File: src/rtl/cmd_phy.sv
// rtl/cmd_phy.sv - SD CMD line PHY: frame transmit with CRC7, response capture/check (optional CMD_PHY_CRC_CHECK_EN)
module cmd_phy #(
    parameter int NCR_TIMEOUT = 64
) (
    input  logic        clock,
    input  logic        reset,
    input  logic        req_in,
    input  logic [39:0] cmd_in,
    input  logic        expect_resp,
    output logic        ack_out,
    output logic        req_out,
    input  logic        ack_in,
    output logic [39:0] resp_out,
    output logic        timeout,
    output logic        crc_error,
    output logic        end_error,
    output logic        idle,
    output logic        cmd_pin_out,
    output logic        cmd_oe,
    input  logic        cmd_pin_in
);

    typedef enum logic [2:0] {IDLE, SEND, WAIT_RESP, RECV, CHECK, HANDSHAKE} state_t;

    localparam logic [6:0] NCR_LIMIT = 7'(NCR_TIMEOUT);

    // One serial CRC7 step, polynomial x^7 + x^3 + 1
    function automatic logic [6:0] crc7_step(input logic [6:0] c, input logic b);
        logic fb;
        fb = b ^ c[6];
        return {c[5:0], 1'b0} ^ (fb ? 7'h09 : 7'h00);
    endfunction

    state_t      state_q, state_d;
    logic [6:0]  cnt_q, cnt_d;
    logic [39:0] cmd_q, cmd_d;
    logic        er_q, er_d;
    logic [6:0]  crc_q, crc_d;
    logic [47:0] rx_q, rx_d;
    logic        ack_q, ack_d;
    logic        req_q, req_d;
    logic        hs_q, hs_d;
    logic [39:0] resp_q, resp_d;
    logic        to_q, to_d;
    logic        end_err_q, end_err_d;
    logic        pin_q, pin_d;
    logic        oe_q, oe_d;
`ifdef CMD_PHY_CRC_CHECK_EN
    logic [6:0]  rcrc_q, rcrc_d;
    logic        crc_err_q, crc_err_d;
`endif

    // Next-state logic for the command/response sequencer
    always_comb begin
        state_d   = state_q;
        cnt_d     = cnt_q;
        cmd_d     = cmd_q;
        er_d      = er_q;
        crc_d     = crc_q;
        rx_d      = rx_q;
        ack_d     = ack_q;
        req_d     = req_q;
        hs_d      = hs_q;
        resp_d    = resp_q;
        to_d      = to_q;
        end_err_d = end_err_q;
        pin_d     = pin_q;
        oe_d      = oe_q;
`ifdef CMD_PHY_CRC_CHECK_EN
        rcrc_d    = rcrc_q;
        crc_err_d = crc_err_q;
`endif
        // ack stays up until the controller withdraws its request
        if (ack_q && !req_in) ack_d = 1'b0;

        case (state_q)
            IDLE: begin
                if (req_in && !ack_q) begin
                    cmd_d     = cmd_in;
                    er_d      = expect_resp;
                    crc_d     = 7'h00;
                    cnt_d     = 7'd0;
                    ack_d     = 1'b1;
                    hs_d      = 1'b0;
                    resp_d    = 40'h0;
                    to_d      = 1'b0;
                    end_err_d = 1'b0;
`ifdef CMD_PHY_CRC_CHECK_EN
                    crc_err_d = 1'b0;
`endif
                    state_d   = SEND;
                end
            end
            SEND: begin
                if (cnt_q < 7'd40) begin
                    // command bits go out MSB first while feeding the CRC
                    pin_d = cmd_q[39];
                    cmd_d = {cmd_q[38:0], 1'b0};
                    crc_d = crc7_step(crc_q, cmd_q[39]);
                    oe_d  = 1'b1;
                    cnt_d = cnt_q + 7'd1;
                end else if (cnt_q < 7'd47) begin
                    pin_d = crc_q[6];
                    crc_d = {crc_q[5:0], 1'b0};
                    cnt_d = cnt_q + 7'd1;
                end else if (cnt_q == 7'd47) begin
                    pin_d = 1'b1;
                    cnt_d = cnt_q + 7'd1;
                end else begin
                    // end bit has had its full cycle: release the line
                    oe_d    = 1'b0;
                    pin_d   = 1'b1;
                    cnt_d   = 7'd1;
                    state_d = er_q ? WAIT_RESP : HANDSHAKE;
                end
            end
            WAIT_RESP: begin
                // start bit takes priority over the timeout on the final count
                if (!cmd_pin_in) begin
                    rx_d    = 48'h0;
                    cnt_d   = 7'd1;
`ifdef CMD_PHY_CRC_CHECK_EN
                    rcrc_d  = 7'h00;
`endif
                    state_d = RECV;
                end else if (cnt_q == NCR_LIMIT) begin
                    to_d    = 1'b1;
                    state_d = HANDSHAKE;
                end else begin
                    cnt_d = cnt_q + 7'd1;
                end
            end
            RECV: begin
                rx_d = {rx_q[46:0], cmd_pin_in};
`ifdef CMD_PHY_CRC_CHECK_EN
                if (cnt_q < 7'd40) rcrc_d = crc7_step(rcrc_q, cmd_pin_in);
`endif
                if (cnt_q == 7'd47) state_d = CHECK;
                else                cnt_d   = cnt_q + 7'd1;
            end
            CHECK: begin
                resp_d    = rx_q[47:8];
                end_err_d = ~rx_q[0];
`ifdef CMD_PHY_CRC_CHECK_EN
                crc_err_d = (rx_q[7:1] != rcrc_q);
`endif
                state_d   = HANDSHAKE;
            end
            HANDSHAKE: begin
                if (!hs_q) begin
                    if (req_q && ack_in) begin
                        req_d = 1'b0;
                        hs_d  = 1'b1;
                    end else begin
                        req_d = 1'b1;
                    end
                end else if (!ack_in) begin
                    state_d = IDLE;
                end
            end
            default: state_d = IDLE;
        endcase
    end

    // State and registered outputs; reset releases the CMD line immediately
    always_ff @(posedge clock or posedge reset) begin
        if (reset) begin
            state_q   <= IDLE;
            cnt_q     <= 7'd0;
            cmd_q     <= 40'h0;
            er_q      <= 1'b0;
            crc_q     <= 7'h00;
            rx_q      <= 48'h0;
            ack_q     <= 1'b0;
            req_q     <= 1'b0;
            hs_q      <= 1'b0;
            resp_q    <= 40'h0;
            to_q      <= 1'b0;
            end_err_q <= 1'b0;
            pin_q     <= 1'b1;
            oe_q      <= 1'b0;
`ifdef CMD_PHY_CRC_CHECK_EN
            rcrc_q    <= 7'h00;
            crc_err_q <= 1'b0;
`endif
        end else begin
            state_q   <= state_d;
            cnt_q     <= cnt_d;
            cmd_q     <= cmd_d;
            er_q      <= er_d;
            crc_q     <= crc_d;
            rx_q      <= rx_d;
            ack_q     <= ack_d;
            req_q     <= req_d;
            hs_q      <= hs_d;
            resp_q    <= resp_d;
            to_q      <= to_d;
            end_err_q <= end_err_d;
            pin_q     <= pin_d;
            oe_q      <= oe_d;
`ifdef CMD_PHY_CRC_CHECK_EN
            rcrc_q    <= rcrc_d;
            crc_err_q <= crc_err_d;
`endif
        end
    end

`ifdef CMD_PHY_CRC_CHECK_EN
    assign crc_error = crc_err_q;
`else
    // received CRC field is shifted in but never compared
    logic unused_rx_crc;
    assign unused_rx_crc = ^rx_q[7:1];
    assign crc_error     = 1'b0;
`endif

    assign ack_out     = ack_q;
    assign req_out     = req_q;
    assign resp_out    = resp_q;
    assign timeout     = to_q;
    assign end_error   = end_err_q;
    assign idle        = (state_q == IDLE);
    assign cmd_pin_out = pin_q;
    assign cmd_oe      = oe_q;

endmodule

File: config.mk
export PLATFORM = asap7
export DESIGN_NAME = cmd_phy
export DESIGN_NICKNAME = d
export VERILOG_FILES = /design/src/rtl/cmd_phy.sv
export SDC_FILE = /design/constraint.sdc
export NUM_CORES = 1
export LEC_CHECK = 0
export BUFFER_PORTS_ARGS = -buffer_cell BUFx2_ASAP7_75t_R
export CAP_MARGIN = 25
export CORE_MARGIN = 1
export CORE_UTILIZATION = 31
export CORNER = BC
export CTS_BUF_LIST = BUFx8_ASAP7_75t_R
export CTS_CLUSTER_DIAMETER = 10
export DETAILED_ROUTE_END_ITERATION = 7
export GPL_TIMING_DRIVEN = 1
export PLACE_DENSITY_LB_ADDON = 0.3
export SETUP_SLACK_MARGIN = 20.0
export SYNTH_ARGS = -nofsm -noshare
export SYNTH_HDL_FRONTEND = slang
export SYNTH_SLANG_ARGS = --single-unit
export TNS_END_PERCENT = 1
File: constraint.sdc
# times in ps, capacitances in fF
create_clock -name clock -period 1070 [get_ports clock]
set_clock_uncertainty 5 [all_clocks]
set_input_delay 53.5 -clock clock [delete_from_list [all_inputs] [get_ports clock]]
set_output_delay 53.5 -clock clock [all_outputs]
set_load 2 [all_outputs]
File: asap7_excerpts/config.mk
# Excerpt of asap7/config.mk
# A value set with ?= is a default, which the design's own settings replace.
export DONT_USE_CELLS          = *x1p*_ASAP7* *xp*_ASAP7*
export DONT_USE_CELLS          += SDF* ICG*
export IO_PLACER_H             ?= M4
export IO_PLACER_V             ?= M5
export MIN_ROUTING_LAYER       ?= M2
export MIN_CLK_ROUTING_LAYER   ?= M4
export MAX_ROUTING_LAYER       ?= M7
File: asap7_excerpts/tech.lef
# Excerpt of asap7/lef/asap7_tech_1x_201209.lef
LAYER M2
  TYPE ROUTING ;
  DIRECTION HORIZONTAL ;
  WIDTH 0.018 ;
  PITCH 0.045 0.036 ;
END M2
LAYER M3
  TYPE ROUTING ;
  DIRECTION VERTICAL ;
  PITCH 0.036 ;
  WIDTH 0.018 ;
END M3
LAYER M4
  TYPE ROUTING ;
  DIRECTION HORIZONTAL ;
  PITCH 0.048 ;
  WIDTH 0.024 ;
END M4
LAYER M5
  TYPE ROUTING ;
  DIRECTION VERTICAL ;
  PITCH 0.048 ;
  WIDTH 0.024 ;
END M5
LAYER M6
  TYPE ROUTING ;
  DIRECTION HORIZONTAL ;
  PITCH 0.064 ;
  WIDTH 0.032 ;
END M6
LAYER M7
  TYPE ROUTING ;
  DIRECTION VERTICAL ;
  PITCH 0.064 ;
  WIDTH 0.032 ;
  TYPE ROUTING ;
  DIRECTION VERTICAL ;
END M7
# Excerpt of asap7/lef/asap7sc7p5t_28_R_1x_220121a.lef
SITE asap7sc7p5t
  CLASS CORE ;
  SIZE 0.054 BY 0.270 ;
END asap7sc7p5t
File: asap7_excerpts/setRC.tcl
# Excerpt of asap7/setRC.tcl
# kohm/um and fF/um, for estimates until the routed wires are extracted.
set_layer_rc -layer M2 -resistance 4.62311E-02 -capacitance 1.84542E-01
set_layer_rc -layer M3 -resistance 3.63251E-02 -capacitance 1.53955E-01
set_layer_rc -layer M4 -resistance 2.03083E-02 -capacitance 1.89434E-01
set_layer_rc -layer M5 -resistance 1.93005E-02 -capacitance 1.71593E-01
set_layer_rc -layer M6 -resistance 1.18619E-02 -capacitance 1.76146E-01
set_layer_rc -layer M7 -resistance 1.25311E-02 -capacitance 1.47030E-01
set_wire_rc -signal -resistance 3.23151E-02 -capacitance 1.73323E-01
set_wire_rc -clock -resistance 5.13971E-02 -capacitance 1.44549E-01
File: asap7_excerpts/cells.lib
/* An excerpt, not the whole library; the values are those that the flow read. It holds, for a
   selection of cell families, the type with the most total area after synthesis (run 1). Some cells
   of the worst setup path after layout (run 1) are included. Some of that path's arcs have their
   delay table, with only the index points near the path's slews and loads. Of an arc's conditions,
   only those that set its delay on the path are kept. All files have the units and conditions of
   the first. Other cells, attributes and tables are omitted. */
/* asap7/lib/NLDM/asap7sc7p5t_AO_RVT_FF_nldm_211120.lib.gz */
library (asap7sc7p5t_AO_RVT_FF_nldm_211120) {
  delay_model : table_lookup;
  capacitive_load_unit (1,ff);
  leakage_power_unit : "1pW";
  time_unit : "1ps";
  voltage_unit : "1V";
  nom_temperature : 0;
  nom_voltage : 0.77;
  operating_conditions (PVT_0P77V_0C) {
    process : 1;
    temperature : 0;
    voltage : 0.77;
  }
  lu_table_template (delay_template_7x7_x1) {
    variable_1 : input_net_transition;
    variable_2 : total_output_net_capacitance;
  }
  cell (AOI21x1_ASAP7_75t_R) {
    area : 0.11664;
    leakage_power () {
      value : 80.7926;
    }
    pin (Y) {
      direction : output;
      function : "(!A1 * !B) + (!A2 * !B)";
      timing () {
        related_pin : "B";
        timing_sense : negative_unate;
        timing_type : combinational;
        when : "(A1 * !A2)";
        cell_rise (delay_template_7x7_x1) {
          index_1 ("10, 20");
          index_2 ("0.36, 0.72, 1.44");
          values ( \
            "8.05003, 9.04459, 10.9626", \
            "10.1169, 11.4443, 13.8547" \
          );
        }
      }
    }
    pin (A1) {
      direction : input;
      capacitance : 1.23979;
    }
    pin (A2) {
      direction : input;
      capacitance : 1.08977;
    }
    pin (B) {
      direction : input;
      capacitance : 1.24162;
    }
  }
}
/* asap7/lib/NLDM/asap7sc7p5t_INVBUF_RVT_FF_nldm_220122.lib.gz */
library (asap7sc7p5t_INVBUF_RVT_FF_nldm_211120) {
  lu_table_template (delay_template_7x7_x1) {
    variable_1 : input_net_transition;
    variable_2 : total_output_net_capacitance;
  }
  cell (BUFx3_ASAP7_75t_R) {
    area : 0.08748;
    pin (Y) {
      direction : output;
      function : "A";
      timing () {
        related_pin : "A";
        timing_sense : positive_unate;
        timing_type : combinational;
        cell_fall (delay_template_7x7_x1) {
          index_1 ("40, 80");
          index_2 ("23.04, 46.08, 92.16");
          values ( \
            "40.0614, 57.9568, 93.6266", \
            "47.0131, 64.9496, 100.498" \
          );
        }
      }
    }
    pin (A) {
      direction : input;
      capacitance : 0.693513;
    }
  }
  cell (INVx1_ASAP7_75t_R) {
    area : 0.04374;
    pin (Y) {
      direction : output;
      function : "!A";
      timing () {
        related_pin : "A";
        timing_sense : negative_unate;
        timing_type : combinational;
        cell_fall (delay_template_7x7_x1) {
          index_1 ("20, 40, 80");
          index_2 ("2.88, 5.76, 11.52");
          values ( \
            "14.3589, 21.2492, 34.4354", \
            "18.6943, 27.2499, 40.9069", \
            "24.021, 35.6269, 53.035" \
          );
        }
      }
    }
    pin (A) {
      direction : input;
      capacitance : 0.683716;
    }
  }
}
/* asap7/lib/NLDM/asap7sc7p5t_OA_RVT_FF_nldm_211120.lib.gz */
library (asap7sc7p5t_OA_RVT_FF_nldm_211120) {
  lu_table_template (delay_template_7x7_x1) {
    variable_1 : input_net_transition;
    variable_2 : total_output_net_capacitance;
  }
  cell (OA211x2_ASAP7_75t_R) {
    area : 0.11664;
    pin (Y) {
      direction : output;
      function : "(A1 * B * C) + (A2 * B * C)";
      timing () {
        related_pin : "A2";
        timing_sense : positive_unate;
        timing_type : combinational;
        cell_fall (delay_template_7x7_x1) {
          index_1 ("80, 160, 320");
          index_2 ("1.44, 2.88");
          values ( \
            "40.6716, 43.6046", \
            "52.8442, 56.0481", \
            "70.808, 74.3536" \
          );
        }
      }
    }
    pin (A1) {
      direction : input;
      capacitance : 0.541166;
    }
    pin (A2) {
      direction : input;
      capacitance : 0.570419;
    }
    pin (B) {
      direction : input;
      capacitance : 0.437017;
    }
    pin (C) {
      direction : input;
      capacitance : 0.447261;
    }
  }
  cell (OAI22x1_ASAP7_75t_R) {
    area : 0.1458;
    leakage_power () {
      value : 120.078;
    }
    pin (Y) {
      direction : output;
      function : "(!A1 * !A2) + (!B1 * !B2)";
    }
    pin (A1) {
      direction : input;
      capacitance : 1.19764;
    }
    pin (A2) {
      direction : input;
      capacitance : 1.33519;
    }
    pin (B1) {
      direction : input;
      capacitance : 1.10439;
    }
    pin (B2) {
      direction : input;
      capacitance : 1.24926;
    }
  }
}
/* asap7/lib/NLDM/asap7sc7p5t_SIMPLE_RVT_FF_nldm_211120.lib.gz */
library (asap7sc7p5t_SIMPLE_RVT_FF_nldm_250407) {
  lu_table_template (delay_template_7x7) {
    variable_1 : input_net_transition;
    variable_2 : total_output_net_capacitance;
  }
  cell (NAND2x1_ASAP7_75t_R) {
    area : 0.08748;
    cell_leakage_power : 73.0228;
    leakage_power () {
      value : 73.0228;
    }
    pin (Y) {
      direction : output;
      function : "(!A) + (!B)";
    }
    pin (A) {
      direction : input;
      capacitance : 1.07898;
    }
    pin (B) {
      direction : input;
      capacitance : 1.08055;
    }
  }
  cell (OR3x2_ASAP7_75t_R) {
    area : 0.10206;
    pin (Y) {
      direction : output;
      function : "(A) + (B) + (C)";
      timing () {
        related_pin : "A";
        timing_sense : positive_unate;
        timing_type : combinational;
        cell_fall (delay_template_7x7) {
          index_1 ("10, 20, 40");
          index_2 ("11.52, 23.04");
          values ( \
            "39.5291, 53.6926", \
            "42.3575, 56.557", \
            "47.9098, 62.1098" \
          );
        }
      }
    }
    pin (A) {
      direction : input;
      capacitance : 0.654571;
    }
    pin (B) {
      direction : input;
      capacitance : 0.613134;
    }
    pin (C) {
      direction : input;
      capacitance : 0.643408;
    }
  }
}
/* asap7/lib/NLDM/asap7sc7p5t_SEQ_RVT_FF_nldm_220123.lib */
library (asap7sc7p5t_SEQ_RVT_FF_nldm_220123) {
  lu_table_template (delay_template_7x7) {
    variable_1 : input_net_transition;
    variable_2 : total_output_net_capacitance;
  }
  cell (DFFASRHQNx1_ASAP7_75t_R) {
    area : 0.37908;
    leakage_power () {
      value : 190.671;
    }
    pin (QN) {
      direction : output;
      function : "IQN";
      timing () {
        related_pin : "CLK";
        timing_sense : non_unate;
        timing_type : rising_edge;
        cell_rise (delay_template_7x7) {
          index_1 ("10, 20");
          index_2 ("5.76, 11.52");
          values ( \
            "57.5094, 74.0094", \
            "60.2201, 76.7139" \
          );
        }
      }
    }
    pin (CLK) {
      direction : input;
      capacitance : 0.503152;
    }
    pin (D) {
      direction : input;
      capacitance : 0.623429;
    }
    pin (RESETN) {
      direction : input;
      capacitance : 0.802909;
    }
    pin (SETN) {
      direction : input;
      capacitance : 1.16446;
    }
    ff (IQN,IQNN) {
      clear : "!SETN";
      clocked_on : "CLK";
      next_state : "!D";
      preset : "!RESETN";
    }
  }
}
# The excerpt's cells in the synthesized netlist (run 1)
# synth_cell_usage
cell_type,n,area_um2
DFFASRHQNx1,153,57.999
OAI22x1,89,12.976
AOI21x1,46,5.365
OA211x2,44,5.132
NAND2x1,50,4.374
INVx1,63,2.756
BUFx3,4,0.350
other types (25),131,12.276
all cells,580,101.229

# Cell delays on the worst setup path of the routed design (run 1)
# Loads are pin plus wire capacitance. Wire resistance can move a delay away from a plain table lookup.
# layout_launch
kind,register to register
launch_clk_at_ps,48.8
# layout_path_arcs
cell_type,arc,edge_in_out,wire_delay_in_ps,input_transition_ps,load_cap_fF,cell_delay_ps,out_arrival_ps
DFFASRHQNx1,CLK -> QN,rise -> rise,0.0,14.6,10.16,71.0,119.8
INVx1,A -> Y,rise -> fall,0.4,71.7,4.53,29.0,149.3
OR3x2,A -> Y,fall -> fall,0.3,39.9,12.64,47.7,197.2
BUFx3,A -> Y,fall -> fall,2.7,42.5,62.73,51.5,251.4
OA211x2,A2 -> Y,fall -> fall,37.8,163.8,1.29,52.9,342.1
AOI21x1,B -> Y,fall -> rise,0.1,14.0,0.74,10.0,352.3
# layout_path_end
t_arrival_ps,352.4
t_required_ps,1097.2
path_slack_ps,744.8

==> impl_metrics.tcl, run 1 <==
set metrics [dict create \
    outcome "finished, final reports clean" \
    io_pins 94 \
    cts_resized 0 \
    port_buffers 92 \
    report.final.slew_viol_count 0 \
    fin_cells 945 \
    m4_usage 0.0175 \
    clock_sinks 153 \
    synth_warnings 1 \
    grt-busiest-layer "M2" \
    cts_setup_buffers 0 \
    crit_type "flop to flop" \
    max-vdd-ir-drop_mv 1.75 \
    crit_arrival_ps 352 \
    relSlewSlack 0.245 \
    areaGrowthSynthToFinish_pct 19.2 \
    final.min_clock_period_ps 325 \
    syn_area_per_cell_um2 0.175 \
    hold_class "primary input to flop" \
    synth_seq_cells 153 \
    die_w_um 20.1 \
    vias 6360 \
    drive_gt1_frac 0.240 \
    ys_types 32 \
    post-place-ws_ps 770 \
    crit_fanout 67 \
    grt_max_degree 68 \
    rsz0062_at_grt "no" \
    drv_cap 0 \
    use_m2 0.136 \
    htree_levels 4 \
    grt_pass1_vias 6021 \
    fin_nets 846 \
    cts_buffer_depth 2 \
    drt_iter0_drc 188 \
    layout_common_cells "DFFASRHQNx1, TIEHIx1, BUFx2" \
    endpoint_kind "flop" \
    placed_cells 913 \
    ant_nets 0 \
    use_m3 0.112 \
    gr-total-overflow 0 \
    grt_usage 0.0579 \
    die_h_um 20.1 \
    wl_per_cell_um 1.97 \
    leakage_nw 47.6 \
    grt_pass1_wl_um 3050 \
    dp_hpwl_um 1220 \
    drt-m2-wl_um 763 \
    yosysSeqAreaShare 0.573 \
    drcViolationCount 0 \
    setup_ws_ps 745 \
    fin_setup_tns_ps 0 \
    syn_inst 580 \
    dieArea_um2 403 \
    dr.pass1.iters 4 \
    hold_violations 0 \
    initial_core_util 0.315 \
    worst_pin_slew_ps 242 \
    vias_per_cell 6.73 \
    m4_wirelength_um 116 \
    crit_path_start_kind "flop" \
    std_cell_rows 66 \
    clkTransAtPathRegs_ps 15 \
    min_period_over_period 0.304 \
    numCtsBuffers 17 \
    clkLatencyLatePin_ps 50 \
    cts_hold_buf 0 \
    antenna_cells 0 \
    cts_tree "built" \
    syn_area_um2 101 \
    cts-root-buf "BUFx8" \
    p_per_area_nw_per_um2 7800 \
    setup_viol 0 \
    crit_required_ps 1097 \
    wl_m3_um 919 \
    gp_congestion 0.538 \
    wl_um 1860 \
    max_clock_freq_ghz 3.08 \
    coreArea_um2 321 \
]
logic make-up (layout without fill, tap and decap cells):
group,Yosys count,in the layout,synth area share
compound gates,209,209,0.265
xor+xnor,2,2,0.00317
buf+inv,111,192,0.0638
flops,153,153,0.573
other cells,2,154,0.000864
simple gates,103,103,0.0938
worst paths after layout:
check | start | end | slack, ps | depth (start not counted)
setup / recovery | state_q[2]$_DFFE_PP0P_ | cmd_q[6]$_DFFE_PP0P_ | 745 | 5
hold / removal | req_in | ack_out$_DFF_PP0_ | 11 | 2
setup reg to reg | state_q[2]$_DFFE_PP0P_ | cmd_q[6]$_DFFE_PP0P_ | 745 | 5
hold reg to reg | crc_q[5]$_DFFE_PP0P_ | crc_q[6]$_DFFE_PP0P_ | 30 | 1
max in group asynchronous | reset | rx_q[5]$_DFFE_PP0P_ | 931 | 3
min in group asynchronous | reset | resp_out[11]$_DFFE_PP0P_ | 16 | 2
worst max-delay path, cell delays in order (launching register included):
cell and delay (ps):
DFFASRHQNx1 71, INVx1 29, OR3x2 48, BUFx3 51, OA211x2 53, AOI21x1 10
registers in the layout (all words and copies together), names as in the netlist, 3 cells and up:
register  cells
resp_out     40
cnt_q         7
cmd_q        40
crc_q         7
state_q       3
rx_q         48
where the power goes:
part           total, mW  internal [mW]  switching [mW]
clock network      0.176         0.0851          0.0913
registers          0.399          0.310          0.0889
logic              0.366          0.158           0.208
total              0.940          0.553           0.388
cells in the mapped netlist:
master	count	share of area
DFFASRHQNx1	153	0.57
OAI22x1	89	0.13
INVx1	63	0.027
NAND2x1	50	0.043
AOI21x1	46	0.053
OA211x2	44	0.051
BUFx2	42	0.030
OR3x1	16	0.014
AND3x1	11	0.0095
OAI21x1	10	0.012
OA21x2	8	0.0081
AO21x1	5	0.0043
NOR2x1	5	0.0043
AND5x1	4	0.0046
BUFx3	4	0.0035
OR2x2	4	0.0035
AND4x1	3	0.0030
OR4x1	3	0.0030
AND2x2	2	0.0017
AO32x1	2	0.0023
BUFx6f	2	0.0029
NAND3x1	2	0.0032
OR5x1	2	0.0023
XOR2x2	2	0.0032
AO221x1	1	0.0014
AO22x1	1	0.0013
AOI211x1	1	0.0017
AOI22x1	1	0.0014
NOR3x1	1	0.0016
OA22x2	1	0.0014
TIEHIx1	1	0.00043
TIELOx1	1	0.00043
cell type report:
type | instances | area (um^2)
clock buffer | 18 | 3.15
clock inverter | 14 | 1.98
fill | 1609 | 201
inverter | 63 | 2.78
multi-input combinational | 314 | 36.7
sequential | 153 | 58.0
tap | 132 | 3.85
tie | 154 | 6.74
timing repair buffer | 97 | 7.38
per-stage QoR:
stage / total power [mW] / utilization / hold slack, ps / area, um^2
2_1_floorplan: 0.729 / - / 31.2 / 108
3_3_place_gp: 0.768 / 0.358 / 31.8 / 115
3_5_place_dp: 0.771 / 0.359 / 32.0 / 115
4_1_cts: 0.947 / 0.375 / 6.03 / 121
5_1_grt: 0.978 / 0.375 / 9.11 / 121
6_report: 0.940 / 0.375 / 10.7 / 121
metal layers:
metal  vias up  part of all wire
M5           0             0.034
M4          72             0.062
M6           0                 0
M1        2336                 -
M7           -                 0
M3         275              0.49
M2        3677              0.41
(Power assumes the default switching activity.)
==> run 2, diff against run 1 <==
- clock period: 1070 -> 260 ps (I/O delays scaled with it)
==> impl_metrics.tcl, run 2 (synthesized netlist as in run 1, its figures left out) <==
set metrics [dict create \
    outcome "finished, final reports clean" \
    m4_wirelength_um 105 \
    grt_usage 0.0597 \
    worst_pin_slew_ps 139 \
    max-vdd-ir-drop_mv 7.25 \
    port_buffers 92 \
    relSlewSlack 0.566 \
    seq_area_um2 58.0 \
    min_period_over_period 0.886 \
    swShare 0.407 \
    clkTransAtPathRegs_ps 15 \
    wl_um 1940 \
    top_register "rx_q" \
    p_sw_mw 1.59 \
    wl_m3_um 963 \
    vias 6831 \
    n_fill_cell 1585 \
    initial_core_util 0.315 \
    fin_setup_tns_ps 0 \
    cpLargestDelayFamily "simple AND/OR/NAND/NOR gates" \
    holdWs_ps 2.86 \
    worst-path-buf-inv 0 \
    coreArea_um2 321 \
    std_cell_rows 66 \
    crit_path_start_kind "flop" \
    numCtsBuffers 17 \
    p_int_mw 2.32 \
    final.min_clock_period_ps 230 \
    setup_viol 0 \
    areaGrowthSynthToFinish_pct 27.2 \
    dieArea_um2 403 \
    gp_congestion 0.535 \
    dp_hpwl_um 1330 \
    die_h_um 20.1 \
    hold_class "primary input to flop" \
    grt_pass1_vias 6366 \
    post-place-ws_ps 20.8 \
    combPwrFrac 0.419 \
    crit_arrival_ps 258 \
    htree_levels 4 \
    crit_type "flop to flop" \
    path_common_cell "AND3x1" \
    report.final.slew_viol_count 0 \
    dr.pass1.iters 4 \
    layout_common_cells "BUFx2, DFFASRHQNx1, TIEHIx1" \
    drt-m2-wl_um 788 \
    max_clock_freq_ghz 4.34 \
    grt_pass1_wl_um 3150 \
    power_frac_seq 0.412 \
    max_stage_delay_ps 53 \
    vias_per_cell 6.43 \
    leakage_nw 54.0 \
    p_per_area_nw_per_um2 30400 \
    gr-total-overflow 0 \
    finalPower_mw 3.91 \
    drv_cap 0 \
    die_w_um 20.1 \
    drive_gt1_frac 0.331 \
    cts-root-buf "BUFx8" \
    placed_cells 936 \
    ant_nets 0 \
    crit_slowest_cell "DFFASRHQNx1" \
    cts_buffer_depth 2 \
    largest_reg_flops 48 \
    multi_input_area_um2 36.8 \
    wl_per_cell_um 1.83 \
    clkLatencyLatePin_ps 49 \
    crit_fanout 39 \
    rsz0062_at_grt "no" \
    fin_cells 1062 \
    io_pins 94 \
    grt_max_degree 51 \
    clockPowerShare 0.169 \
    clock_sinks 153 \
    drt_iter0_drc 167 \
    cp_cell_sequence "AND3x1 > AND3x1 > OR2x4 > OA211x2 > AOI21x1" \
    crit_required_ps 288 \
    drcViolationCount 0 \
    endpoint_kind "flop" \
    cts_tree "built" \
    final_common_cell "BUFx2" \
    fin_nets 963 \
    hold_violations 0 \
    setup_ws_ps 29.6 \
    antenna_cells 0 \
]
[run 2: worst register-to-register path, delay by kind of cell (launching register included)]
family | cells | stage delay (ps)
compound gates | 2 | 60
flops | 1 | 53
simple gates | 3 | 96
[run 2: worst paths after layout]
check	start	end	slack, ps	cells after the start
setup / recovery	state_q[2]$_DFFE_PP0P_	cmd_q[14]$_DFFE_PP0P_	30	5
hold / removal	expect_resp	er_q$_DFFE_PP0P_	3	4
setup reg to reg	state_q[2]$_DFFE_PP0P_	cmd_q[14]$_DFFE_PP0P_	30	5
hold reg to reg	crc_q[5]$_DFFE_PP0P_	crc_q[6]$_DFFE_PP0P_	30	1
max in group asynchronous	reset	cmd_pin_out$_DFFE_PP1P_	177	7
min in group asynchronous	reset	rx_q[23]$_DFFE_PP0P_	10	6
[run 2: timing repair]
item                                    in CTS  in global routing
setup buffers                                0                  1
hold buffers                                93                  0
resized for setup                            1                  0
hold endpoints to repair                    72                  0
endpoints found under the setup margin      31                 15
[run 2: layer usage]
metal	up-vias	share of wire	global-route usage
M7	-	0	0
M6	0	0	0
M1	2570	-	-
M4	77	0.054	0.0154
M5	0	0.044	0.0227
M3	285	0.50	0.115
M2	3899	0.41	0.140
[run 2: per-stage QoR]
step            util  instance area, um^2
2_1_floorplan      -                  108
3_3_place_gp   0.367                  118
3_5_place_dp   0.367                  118
4_1_cts        0.400                  129
5_1_grt        0.401                  129
6_report       0.401                  129
[run 2: area by class of cell]
class / instances / share of cell area
sequential: 153 / 0.450
timing repair buffer: 214 / 0.129
clock buffer: 17 / 0.0231
multi-input combinational: 314 / 0.286
tie: 154 / 0.0523
inverter: 63 / 0.0216
clock inverter: 15 / 0.00826
tap: 132 / 0.0299
[run 2: power by group through the flow]
stage	Clock (mW)	Sequential [mW]	Combinational [mW]
after detailed placement	0	1.63	1.61
after CTS	0.675	1.62	1.65
after floorplan	0	1.60	1.40
after global routing	0.698	1.64	1.73
final	0.659	1.61	1.64
after global placement	0	1.63	1.60
==> run 3, diff against run 2 <==
- CAP_MARGIN: 25 -> not set
- CORE_UTILIZATION: 31 -> 54
- REMOVE_ABC_BUFFERS: not set -> 1
==> impl_metrics.tcl, run 3 (synthesized netlist as in run 1, its figures left out) <==
set metrics [dict create \
    m4_wirelength_um 203 \
    clkTransAtPathRegs_ps 14 \
    grt_max_degree 53 \
    max_stage_delay_ps 49 \
    p_per_area_nw_per_um2 30800 \
    multi_input_area_um2 36.8 \
    clkLatencyLatePin_ps 47 \
    max_clock_freq_ghz 4.19 \
    endpoint_kind "flop" \
    dieArea_um2 246 \
    vias 6928 \
    hold_violations 0 \
    postLayoutCoreUtil 0.684 \
    crit_fanout 41 \
    drv_cap 0 \
    drcViolationCount 0 \
    crit_slowest_cell "DFFASRHQNx1" \
    drt_iter0_drc 266 \
    layout_common_cells "BUFx2, DFFASRHQNx1, TIEHIx1" \
    die_h_um 15.7 \
    die_w_um 15.7 \
    crit_arrival_ps 266 \
    crit_path_start_kind "flop" \
    final.min_clock_period_ps 239 \
    cts_tree "built" \
    htree_levels 4 \
    drive_gt1_frac 0.311 \
    rsz0062_at_grt "yes" \
    worst_pin_slew_ps 159 \
    std_cell_rows 50 \
    report.final.slew_viol_count 0 \
    cp_cell_sequence "BUFx3 > INVx1 > OR3x2 > BUFx6f > OA211x2 > AOI21x1" \
    port_buffers 92 \
    ant_nets 0 \
    max-vdd-ir-drop_mv 9.57 \
    setup_ws_ps 21.4 \
    grt_pass1_vias 6540 \
    min_period_over_period 0.918 \
    cts_buffer_depth 2 \
    cts-root-buf "BUFx8" \
    areaGrowthSynthToFinish_pct 24.6 \
    n_fill_cell 859 \
    gp_congestion 0.572 \
    largest_reg_flops 48 \
    fin_setup_tns_ps 0 \
    post-place-ws_ps 25.4 \
    antenna_cells 0 \
    placed_cells 895 \
    crit_required_ps 288 \
    numCtsBuffers 17 \
    dr.pass1.iters 4 \
    worst-path-buf-inv 3 \
    gr-total-overflow 0 \
    fin_cells 1004 \
    clock_sinks 153 \
    grt_pass1_wl_um 3020 \
    crit_type "flop to flop" \
    cpLargestDelayFamily "buffers and inverters" \
    fin_nets 937 \
    relSlewSlack 0.503 \
    top_register "rx_q" \
    hold_class "primary input to flop" \
    vias_per_cell 6.90 \
    outcome "finished, final reports clean" \
    io_pins 94 \
    wl_per_cell_um 1.80 \
    wl_m3_um 934 \
    setup_viol 0 \
    drt-m2-wl_um 617 \
    dp_hpwl_um 1210 \
    initial_core_util 0.549 \
    grt_usage 0.0920 \
    wl_um 1800 \
    seq_area_um2 58.0 \
    coreArea_um2 184 \
    leakage_nw 52.5 \
    final_common_cell "BUFx2" \
]
[run 3: cell count changes in the layout (fill, tap and decap cells not counted), sizes merged]
| cell | delta |
|---|---|
| CKINVDC | +1 |
| BUF | -26 |
| INV | -1 |
[run 3: layout make-up]
class                           count  share of cell area
Multi-Input combinational cell    314               0.292
Tap cell                          100              0.0231
Timing Repair Buffer              188               0.116
Sequential cell                   153               0.460
Inverter                           63              0.0221
Clock inverter                     15              0.0102
Tie cell                          154              0.0534
Clock buffer                       17              0.0236
[run 3: power by group]
group	total, mW	switching [mW]	internal, mW	leakage (nW)
clock network	0.659	0.338	0.321	3.30
registers	1.62	0.341	1.28	17.0
logic	1.61	0.906	0.704	32.2
total	3.88	1.58	2.30	52.5
[run 3: per-layer routing]
metal	track usage	vias up	part of all wire
M1	-	2518	-
M2	0.206	3894	0.34
M3	0.189	457	0.52
M4	0.0308	59	0.11
M5	0.0258	0	0.027
M6	0	0	0
M7	0	-	0
[run 3: worst reg2reg max path, stage by stage (launching register included)]
cell and delay [ps]:
DFFASRHQNx1 49, BUFx3 22, INVx1 20, OR3x2 39
BUFx6f 32, OA211x2 46, AOI21x1 10
[run 3: worst paths after layout]
path                                       endpoint                   start  slack (ps)  depth (start not counted)
max                           cmd_q[16]$_DFFE_PP0P_  state_q[1]$_DFFE_PP0P_          21                          6
min                           cmd_q[28]$_DFFE_PP0P_              cmd_in[28]           2                          5
max reg2reg                   cmd_q[16]$_DFFE_PP0P_  state_q[1]$_DFFE_PP0P_          21                          6
min reg2reg                    crc_q[6]$_DFFE_PP0P_    crc_q[5]$_DFFE_PP0P_          32                          1
max in group asynchronous  resp_out[11]$_DFFE_PP0P_                   reset         154                          5
min in group asynchronous      rx_q[21]$_DFFE_PP0P_                   reset           5                          4
[run 3: repair_timing]
item,in CTS,in global routing
resized for setup,0,1
setup buffers,0,0
endpoints found under the setup margin,0,40
endpoints found under the hold margin,92,0
hold buffers,77,0
[run 3: stage by stage]
stage | hold WS, ps | power (mW) | cell area [um^2]
finish | 1.82 | 3.88 | 126
global route | 0.486 | 4.01 | 126
CTS | 0.104 | 3.89 | 126
detailed placement | 22.9 | 3.21 | 116
global placement | 22.4 | 3.17 | 116
floorplan | 7.54 | 2.94 | 104
